File: src/rtl/instr_loader.sv
// instr_loader: boot-time program loader for the single-cycle MIPS core.
// Receives a byte stream (2-byte word count N, N big-endian 32-bit words,
// 1 XOR checksum byte), writes each word into instruction memory, and holds
// the core until the image is written and the checksum verified.
//
// Ports:
//   clock, reset      system clock; synchronous active-high reset
//   in_data/in_valid  incoming stream byte and its qualifier
//   in_ready          loader accepts a byte this cycle (registered state only)
//   write_address     instruction memory word index (zero-extended)
//   write_data        assembled instruction word
//   sig_instr_write   one-cycle write strobe
//   sig_cpu_hold      high keeps the core's pc from advancing
//   word_count        number of words written so far (saturates at MAX_WORDS)
//   done / error      image accepted / image rejected (terminal until reset)
module instr_loader #(
  parameter int unsigned ADDR_WIDTH = 8,
  parameter int unsigned MAX_WORDS  = 256
) (
  input  logic                  clock,
  input  logic                  reset,
  input  logic [7:0]            in_data,
  input  logic                  in_valid,
  output logic                  in_ready,
  output logic [31:0]           write_address,
  output logic [31:0]           write_data,
  output logic                  sig_instr_write,
  output logic                  sig_cpu_hold,
  output logic [ADDR_WIDTH:0]   word_count,
  output logic                  done,
  output logic                  error
);

  typedef enum logic [2:0] {
    StHdrHi,
    StHdrLo,
    StPayload,
    StCheck,
    StDone,
    StError
  } state_e;

  localparam logic [16:0]         LP_MAX_N  = 17'(MAX_WORDS);
  localparam logic [ADDR_WIDTH:0] LP_MAX_WC = (ADDR_WIDTH + 1)'(MAX_WORDS);

  state_e                  r_state;
  logic [7:0]              r_n_hi;
  logic [15:0]             r_words_left;
  logic [23:0]             r_asm;
  logic [1:0]              r_byte_cnt;
  logic [7:0]              r_xor;
  logic [ADDR_WIDTH-1:0]   r_word_idx;
  logic [ADDR_WIDTH-1:0]   r_addr;
  logic [31:0]             r_data;
  logic                    r_wr;
  logic [ADDR_WIDTH:0]     r_word_count;
  logic                    r_done;
  logic                    r_error;
  logic                    r_hold;

  logic                    w_in_ready;
  logic                    w_accept;
  logic [15:0]             w_n;
  logic [31:0]             w_word;

  assign w_in_ready = (r_state != StDone) && (r_state != StError);
  assign w_accept   = in_valid && w_in_ready;
  assign w_n        = {r_n_hi, in_data};
  assign w_word     = {r_asm, in_data};

  always_ff @(posedge clock) begin
    if (reset) begin
      r_state      <= StHdrHi;
      r_n_hi       <= '0;
      r_words_left <= '0;
      r_asm        <= '0;
      r_byte_cnt   <= '0;
      r_xor        <= '0;
      r_word_idx   <= '0;
      r_addr       <= '0;
      r_data       <= '0;
      r_wr         <= 1'b0;
      r_word_count <= '0;
      r_done       <= 1'b0;
      r_error      <= 1'b0;
      r_hold       <= 1'b1;
    end else begin
      // Strobe is a single-cycle pulse unless re-armed below.
      r_wr <= 1'b0;
      if (w_accept) begin
        unique case (r_state)
          StHdrHi: begin
            r_n_hi  <= in_data;
            r_state <= StHdrLo;
          end
          StHdrLo: begin
            r_words_left <= w_n;
            if ({1'b0, w_n} > LP_MAX_N) begin
              r_state <= StError;
              r_error <= 1'b1;
            end else if (w_n == 16'd0) begin
              r_state <= StCheck;
            end else begin
              r_state <= StPayload;
            end
          end
          StPayload: begin
            r_asm      <= w_word[23:0];
            r_xor      <= r_xor ^ in_data;
            r_byte_cnt <= r_byte_cnt + 2'd1;
            if (r_byte_cnt == 2'd3) begin
              r_data       <= w_word;
              r_addr       <= r_word_idx;
              r_wr         <= 1'b1;
              r_word_idx   <= r_word_idx + 1'b1;
              r_words_left <= r_words_left - 16'd1;
              if (r_word_count != LP_MAX_WC) begin
                r_word_count <= r_word_count + 1'b1;
              end
              if (r_words_left == 16'd1) begin
                r_state <= StCheck;
              end
            end
          end
          StCheck: begin
            if (in_data == r_xor) begin
              r_state <= StDone;
              r_done  <= 1'b1;
              r_hold  <= 1'b0;
            end else begin
              r_state <= StError;
              r_error <= 1'b1;
            end
          end
          default: begin
            // StDone / StError never accept (in_ready is low).
          end
        endcase
      end
    end
  end

  assign in_ready        = w_in_ready;
  assign write_address   = {{(32 - ADDR_WIDTH){1'b0}}, r_addr};
  assign write_data      = r_data;
  assign sig_instr_write = r_wr;
  assign sig_cpu_hold    = r_hold;
  assign word_count      = r_word_count;
  assign done            = r_done;
  assign error           = r_error;

endmodule
File: config.mk
export PLATFORM = ihp-sg13g2
export DESIGN_NAME = instr_loader
export DESIGN_NICKNAME = d
export VERILOG_FILES = /design/src/rtl/instr_loader.sv
export SDC_FILE = /design/constraint.sdc
export NUM_CORES = 1
export LEC_CHECK = 0
export BUFFER_PORTS_ARGS = -buffer_cell sg13g2_buf_2
export CAP_MARGIN = 20
export CORE_ASPECT_RATIO = 0.9
export CORE_UTILIZATION = 46
export CTS_BUF_LIST = sg13g2_buf_4
export CTS_CLUSTER_DIAMETER = 100
export DETAILED_ROUTE_END_ITERATION = 6
export GPL_TIMING_DRIVEN = 1
export PLACE_DENSITY = 0.68
export SLEW_MARGIN = 20
export SYNTH_ARGS = -nofsm -noshare
export SYNTH_HDL_FRONTEND = slang
export SYNTH_SLANG_ARGS = --single-unit
File: constraint.sdc
create_clock -name clock -period 1.3 [get_ports clock]
set_clock_uncertainty 0.1 [all_clocks]
set_input_delay 0.065 -clock clock [delete_from_list [all_inputs] [get_ports clock]]
set_output_delay 0.065 -clock clock [all_outputs]
set_load 0.05 [all_outputs]
; Word level (Yosys, flattened, before mapping)
; Index checks and enable logic that the tools add are counted.
[op_classes]
muxes = 12
eq_ne = 13
n_addsub = 4
magnitude_cmp = 1
reduce_logical = 16
bitwise_logic = 3
[ops]
columns = op, n
row1 = case mux 16 bit (2 select lines), 1
row2 = equality test 16 x 1 -> 1 bit (second input constant), 1
row3 = greater-than comparator 16 x 9 -> 1 bit (second input constant), 1
row4 = logical NOT 16 bit, 1
row5 = two-way mux 16 bit, 1
row6 = subtractor 16 x 1 -> 16 bit (second input constant), 1
row7 = case mux 3 bit (4 select lines), 1
row8 = AND reduction 4 bit, 3
row9 = adder 9 x 1 -> 9 bit (second input constant), 1
row10 = two-way mux 3 bit, 3
row11 = != test 9 bit (second input constant), 1
row12 = AND reduction 3 bit, 3
row13 = adder 8 x 1 -> 8 bit (second input constant), 1
row14 = equality test 8 bit, 1
row15 = != test 2 bit (second input constant), 4
row16 = XOR 8 bit, 1
row17 = equality test 3 x 2 -> 1 bit (second input constant), 2
row18 = != test 3 bit (second input constant), 2
row19 = two-way mux 1 bit, 5
row20 = AND reduction 2 bit, 2
row21 = nonzero test 2 bit, 2
row22 = nonzero test 4 bit, 1
row23 = equality test 3 x 1 -> 1 bit (second input constant), 1
row24 = logical NOT 3 bit, 1
row25 = 6 further kinds, 8
[word_totals]
output_inout_bits = 78
in_bits = 11
regBits = 122

; Depth between registers and ports, before layout
; Gate-level depths: netlist (run 1).
[depth]
word_depth = 5
mapped_depth = 9
ltp_nobuf = 5

; Worst setup path before layout (run 1)
; Ideal clock, no wire load.
[synth_path]
kind = flip-flop to flip-flop
startpoint = reg r_state[0]
endpoint = reg r_word_count[6], in the netlist word_count[6]
path_buffers = 2
arrival_ns = 1.006
setup_time_ns = 0.122
required_ns = 1.078
period_less_slack_ns = 1.229
setup_slack_ns = 0.071
stages_incl_launch_ff = 8
cell_sequence = dfrbpq_1 -> buf_8 -> nand2b_1 -> buf_4 -> nor4_2 -> nand4_1 -> xor2_1 -> nor2_1
[synth_via]
elab_chain_cells = 4
[synth_lines]
columns = item, line
row1 = from (decl), 46  ; state_e r_state;
row2 = from (signal assigned), 73  ; r_state <= StHdrHi;
row3 = from (signal assigned), 94  ; r_state <= StHdrLo;
row4 = from (signal assigned), 99  ; r_state <= StError;
row5 = != test 3 bit, 66  ; assign w_in_ready = (r_state != StDone) && (r_state != StError);
row6 = logical AND 1 bit, 66
row7 = logical AND 1 bit, 67  ; assign w_accept = in_valid && w_in_ready;
row8 = AND reduction 4 bit (no line) (*), -
row9 = to (signal assigned), 118  ; r_word_count <= r_word_count + 1'b1;
row10 = to (decl), 56  ; logic [ADDR_WIDTH:0] r_word_count;
; Mark *: on every way between the ends. The rest lies on a longest branch, timed or not.
; A chain may end at the register's enable or synchronous reset.

; Worst setup path after layout (run 1)
[layout_path]
startpoint = reg r_words_left[1]
endpoint = reg r_words_left[13]
[layout_via]
elab_chain_cells = 3
[layout_lines]
columns = item, line
row1 = from (decl), 48  ; logic [15:0] r_words_left;
row2 = from (signal assigned), 97  ; r_words_left <= w_n;
row3 = from (signal assigned), 116  ; r_words_left <= r_words_left - 16'd1;
row4 = subtractor 16 x 1 -> 16 bit, 116
row5 = two-way mux 16 bit, 111  ; if (r_byte_cnt == 2'd3) begin
row6 = case mux 16 bit (2 select lines), 91  ; unique case (r_state)
; No other way between the ends. The select of a mux whose other input is x is not followed.

==> metrics, run 1 <==
CTS Sinks 122; Clock H-tree levels 5; Core ar. 0.02324 sq mm; die width 197.3 um; P_int 6778 uW; routed wire length per instance 22.50 um; crit share post-route 0.9562; total die area 0.03571 sq mm; top cells by area, synth dfrbpq_1 55%, nand2_1 11%, a21oi_1 7.6%; wire length on Metal2 11.11 mm; Net Sw Power 1480 uW; Worst Hold End r_state[0]; worst-skew pair later-pin latency 0.38 ns; status finished, violations left; pre-CTS setup slack -0.02721 ns; antenna violations before repair 0; Sw Ratio 0.1792; R2R setup slack 0.06 ns; Die Y-Extent 181.0 um; Max clock buf depth 3; ratio of cells with drive above 1 in the final layout 0.1783; final wirelength 21.58 mm; failing checks max-fanout violations; clock group share of total power 0.292; largest net degree at the start of global routing 17; Rows 38; slowest cell delay on critical path 0.25 ns; yosys synthesis warning count 1; drt pass-1 iters 4; CTS tree done; grt total ovfl 0; Setup violations, final 0; Slew Limit Fails 0; Synth Instances 667; Critical Path AT 1.41 ns; first-pass GRT wire length 34.86 mm; reg-to-reg critical path endpoint r_words_left[13]; worst reg2reg startpoint r_words_left[1]; RSZ-0062 raised after global routing true; hold path depth 5; Startpoint Class flop; max-fanout violation count 1; Max Cap Viol 0; CTS Buf Count 49; CP cell instances nor4_2 -> buf_2 -> nand4_1 -> and2_1 -> o21ai_1 -> a21oi_1; residual DRC count 0; Initial Utilization 0.4691; IO Count 89; Comb pwr share 0.078; post-synthesis sequential area ratio 0.5484; hold path startpoint in_valid; clock root buffer buf_4; Cell variety after synth 34; Fin Setup TNS 0 ns; GRT Total Usage 0.08232; Metal3 wire len 9.900 mm; Tightest Pin Transition 0.2461 ns; Post-DP Area 0.01250 sq mm; Power Density 601.5 mW/mm^2; Inserted Diodes 0; n_taps 0; post-synth top area share 0.5484; Avg Cell Area, Syn 16.34 sq um; DR WL Metal4 559 um; Req. time, crit path 1.47 ns; post-route setup slack 0.05694 ns; Mapped Area 0.01090 sq mm; Starting DRT DRC Count 228; synthesis-to-layout area growth 25.97%; Max VDD drop 9.303 mV; DR vias 5,085; Final Critical Period 1.243 ns; crit end category flop; HPWL after DPL 16.13 mm; slew margin rel. 0.9018; worst-path maximum fanout 4; Sequential Power Share 0.630; PortBufs 64; final hold viol count 0; Slowest-stage cell, CP nor4_2; GPL Wtd Cong 0.5254; critical path type flop to flop; vias in the first global route 5,421; Antenna Nets Post-Route 0; Layout Nets 966; cells on worst reg2reg path 6; Leak 0.6520 uW; biggest area consumer among synthesized cells dfrbpq_1; Yosys reg bits 122; final instance area 0.01373 sq mm; min-delay worst type input pin to flop; clock transition at the registers of the reported paths 0.04 ns; Achievable Freq 0.8045 GHz; drt via density 5.302
cells in the mapped netlist:
cell	instances
a21o_1	7
a21oi_1	91
a21oi_2	2
a221oi_1	5
and2_1	11
and3_1	1
and4_1	3
buf_1	60
buf_16	1
buf_2	11
buf_4	2
buf_8	3
dfrbpq_1	122
inv_1	10
mux2_1	4
nand2_1	168
nand2_2	1
nand2b_1	6
nand3_1	9
nand3b_1	2
nand4_1	13
nor2_1	44
nor2b_1	2
nor3_1	10
nor3_2	1
nor4_1	8
nor4_2	4
o21ai_1	25
or2_1	3
or4_1	1
tiehi	1
tielo	1
xnor2_1	11
xor2_1	24
final cells by class:
class                           instances  area, sq um
Sequential cell                       122         5984
Clock buffer                           49        711.2
Tie cell                              146         1060
Multi-Input combinational cell        456         4238
Inverter                               10        56.25
Clock inverter                          6        32.66
Fill cell                            1293         9506
Timing Repair Buffer                  170         1647
per-stage QoR:
step,hold WS (ns),cells,util,total power [uW]
after CTS,0.003428,942,0.5783,8228
after global placement,0.1830,873,0.5378,5794
after detailed placement,0.1899,873,0.5378,5807
after global routing,0.01207,959,0.5909,8562
after floorplan,0.1733,811,-,5689
final,0.02090,959,0.5909,8258
worst max-delay path by stage:
stage / startpoint / cells past startpoint / to / slack (ns)
detailed placement: r_state[0] / 6 / r_word_idx[6] / -0.03
global placement: r_state[0] / 7 / r_asm[7] / 0.03
CTS: r_state[0] / 8 / r_words_left[14] / -0.001
floorplan: r_state[0] / 7 / word_count[6] / 0.07
global route: r_state[0] / 8 / r_words_left[2] / -0.02
finish: r_words_left[1] / 6 / r_words_left[13] / 0.06
layer usage:
| metal | vias up | track usage | share of wire |
|---|---|---|---|
| Metal1 | 2722 | - | - |
| Metal2 | 2276 | 0.1953 | 0.52 |
| Metal3 | 87 | 0.1372 | 0.46 |
| Metal4 | 0 | 0.002588 | 0.026 |
| Metal5 | - | 0 | 0 |
logic make-up (layout without fill, tap and decap cells):
kind of cell,after synthesis,after routing,share of synthesized area
AND/OR/NAND/NOR,287,287,0.2156
flip-flops,122,122,0.5484
other,2,146,0.001332
AO/OA/AOI/OAI,130,130,0.1140
buffers and inverters,87,235,0.06742
XOR/XNOR,35,35,0.04661
multiplexers,4,4,0.006659
flip-flops by register name (all words and copies together) (netlist names):
register and count:
done 1, error 1, r_addr 8, r_asm 24
r_byte_cnt 2, r_n_hi 8, r_state 3, r_word_idx 8
r_words_left 16, r_xor 8, sig_cpu_hold 1, sig_instr_write 1
word_count 9, write_data 32
cell usage in the layout, fill, tap and decap left out, drive strengths merged, types with 12 or more instances in the layout:
cell type,count
inv,16
a21oi,93
tiehi,122
buf,208
nor2,44
tielo,24
nor4,12
nand2,169
nand4,13
o21ai,25
dfrbpq,122
xor2,24
power by group through the flow:
stage / logic (uW) / clock network [uW] / registers, uW
floorplan: 443 / 0 / 5250
global route: 712 / 2640 / 5210
finish: 645 / 2410 / 5200
global placement: 542 / 0 / 5250
CTS: 574 / 2450 / 5200
detailed placement: 553 / 0 / 5250
worst max-delay path: cells and delay by family, from the launching register on:
| kind | cells | cell delay, ns |
|---|---|---|
| AND/OR/NAND/NOR | 3 | 0.49 |
| flip-flops | 1 | 0.19 |
| AO/OA/AOI/OAI | 2 | 0.19 |
| buffers and inverters | 1 | 0.16 |
timing repair:
action / CTS / global route
endpoints found under the hold margin: 55 / 2
setup buffers: 4 / 16
pin swaps: 1 / 14
gates resized for setup: 2 / 32
hold buffers: 10 / 1
endpoints found under the setup margin: 18 / 74
No activity file was read; power rests on OpenSTA's default activity.
==> run 2: changes to the inputs <==
Settings changed: ABC_AREA from default to 1.
==> run 2 against run 1 <==
The run ends with max-fanout violations, negative setup slack unresolved; cell count rose by 5.0%; clock power about the same; power increased by 9.8%; core utilization grew 2.9 points; hold slack gained 0.11 ns; register-to-register slack worse by 0.07 ns; synthesized cell count rose by 4.2%; largest power group unchanged.
==> metrics, run 2 <==
Setup violations, final 2; most frequent cells in the layout 122 x tiehi, 120 x dfrbpq_1, 99 x o21ai_1; final hold viol count 0; clock transition at the registers of the reported paths 0.04 ns; worst-path maximum fanout 6; Avg Cell Area, Syn 15.30 sq um; Inserted Diodes 0; GRT Total Usage 0.08008; Req. time, crit path 1.47 ns; Post-DP Area 0.01248 sq mm; die width 195.2 um; vias in the first global route 5,239; Fin Setup TNS -0.02060 ns; Synth Instances 695; Startpoint Class flop; total die area 0.03499 sq mm; Core ar. 0.02236 sq mm; synthesis-to-layout area growth 30.40%; Power Density 654.2 mW/mm^2; Leak 0.5975 uW; grt total ovfl 0; post-synth top area share 0.5622; final wirelength 20.71 mm; Clock H-tree levels 5; Final Critical Period 1.313 ns; Slew Limit Fails 0; Critical Path AT 1.48 ns; max reg flops 32; Max VDD drop 12.77 mV; pre-CTS setup slack -0.02281 ns; crit share post-route 1.010; antenna violations before repair 0; Post-synth top flop dfrbpq_1; Die Y-Extent 179.2 um; most frequent cell after synthesis dfrbpq_1; DR vias 5,167; Mapped Area 0.01063 sq mm; Initial Utilization 0.4755; biggest area consumer among synthesized cells dfrbpq_1; Layout Nets 1,013; crit end category flop; RSZ-0062 raised after global routing true; CTS Sinks 122; yosys synthesis warning count 1; Yosys reg bits 122; post-synthesis sequential area ratio 0.5622; top cells by area, synth dfrbpq_1 56%, o21ai_1 8.4%, nand2_1 6.6%; commonest non-fill, non-tap cell in the layout tiehi; final instance area 0.01386 sq mm; residual DRC count 0; worst-skew pair later-pin latency 0.39 ns; utilization after layout 0.6201; Achievable Freq 0.7618 GHz; HPWL after DPL 15.53 mm; Max Cap Viol 0; CTS tree done; Max clock buf depth 3; first-pass GRT wire length 32.72 mm; critical path type flop to flop; largest net degree at the start of global routing 17; Cell variety after synth 27; Starting DRT DRC Count 337; routed wire length per instance 20.57 um; IO Count 89; clock root buffer buf_4; n_taps 0; PortBufs 64; Min Hold Slack 0.1276 ns; max-fanout violation count 1; min-delay worst type input pin to flop; slew margin rel. 0.9131; status finished, violations left; drt pass-1 iters 4; Antenna Nets Post-Route 0; Rows 37; ratio of cells with drive above 1 in the final layout 0.1996; post-route setup slack -0.01273 ns; CTS Buf Count 49; Tightest Pin Transition 0.2179 ns; GPL Wtd Cong 0.5092; failing checks max-fanout violations, negative setup slack; drt via density 5.131; Post-synth top cells 122 x dfrbpq_1, 99 x o21ai_1, 97 x nand2_1, 92 x inv_1, 75 x a21oi_1
[run 2: cell count changes after synthesis, moves of 7 or more]
cell	change
a21oi_1	-16
and2_1	-8
buf_1	-8
inv_1	+82
nand2_1	-71
nand3_1	+14
nand4_1	-10
nor2b_1	+7
nor3_1	+12
o21ai_1	+74
xor2_1	-21
[run 2: area by class of cell]
type	count	area (sq um)
Fill cell	1182	8493
Tie cell	146	1060
Timing Repair Buffer	172	1749
Clock buffer	49	711.2
Clock inverter	7	38.10
Sequential cell	122	5980
Multi-Input combinational cell	416	3794
Inverter	95	529.8
[run 2: report_power, final]
group,internal [uW],total (uW),switching (uW)
Clock,1390,2400,1010
Sequential,5390,5490,102
Combinational,428,1180,753
[run 2: cell families after synthesis]
kind of cell / after synthesis / share of synthesized area
AND/OR/NAND/NOR: 229 / 0.1770
AO/OA/AOI/OAI: 175 / 0.1497
buffers and inverters: 155 / 0.09336
flip-flops: 122 / 0.5622
XOR/XNOR: 12 / 0.01639
other: 2 / 0.001365
[run 2: repair_timing]
action | in CTS | in global routing
pin swaps | 0 | 11
endpoints found under the setup margin | 18 | 79
hold buffers | 11 | 0
setup buffers | 3 | 17
hold endpoints to repair | 58 | 0
resized for setup | 3 | 60
[run 2: metal layers]
metal | vias up | GRT usage | wire, um
Metal3 | 91 | 0.1270 | 9125
Metal2 | 2276 | 0.2030 | 11080
Metal4 | 0 | 0 | 509
Metal5 | - | 0 | 0
Metal1 | 2800 | - | -
[run 2: final timing paths]
| path | cells past startpoint | from | slack (ns) | to |
|---|---|---|---|---|
| worst max-delay path | 10 | r_state[1] | -0.01 | word_count[3] |
| worst min-delay path | 3 | reset | 0.13 | r_asm[23] |
| worst min register to register | 2 | r_asm[11] | 0.19 | write_data[19] |
| worst max register to register | 10 | r_state[1] | -0.01 | word_count[3] |
[run 2: worst max-delay path, stage by stage (launching register included)]
cell      delay, ns
dfrbpq_2       0.21
inv_4          0.04
nor3_2         0.12
nand2_2        0.08
nor2_2         0.14
nand3_1        0.17
inv_2          0.07
nand2_2        0.07
nor2b_2        0.07
buf_1          0.09
nor3_2         0.03
[run 2: stage by stage]
step                std cells  power, uW
floorplan                 839       6281
global placement          920       6548
detailed placement        920       6586
CTS                       990       9005
global route             1007       9463
finish                   1007       9069
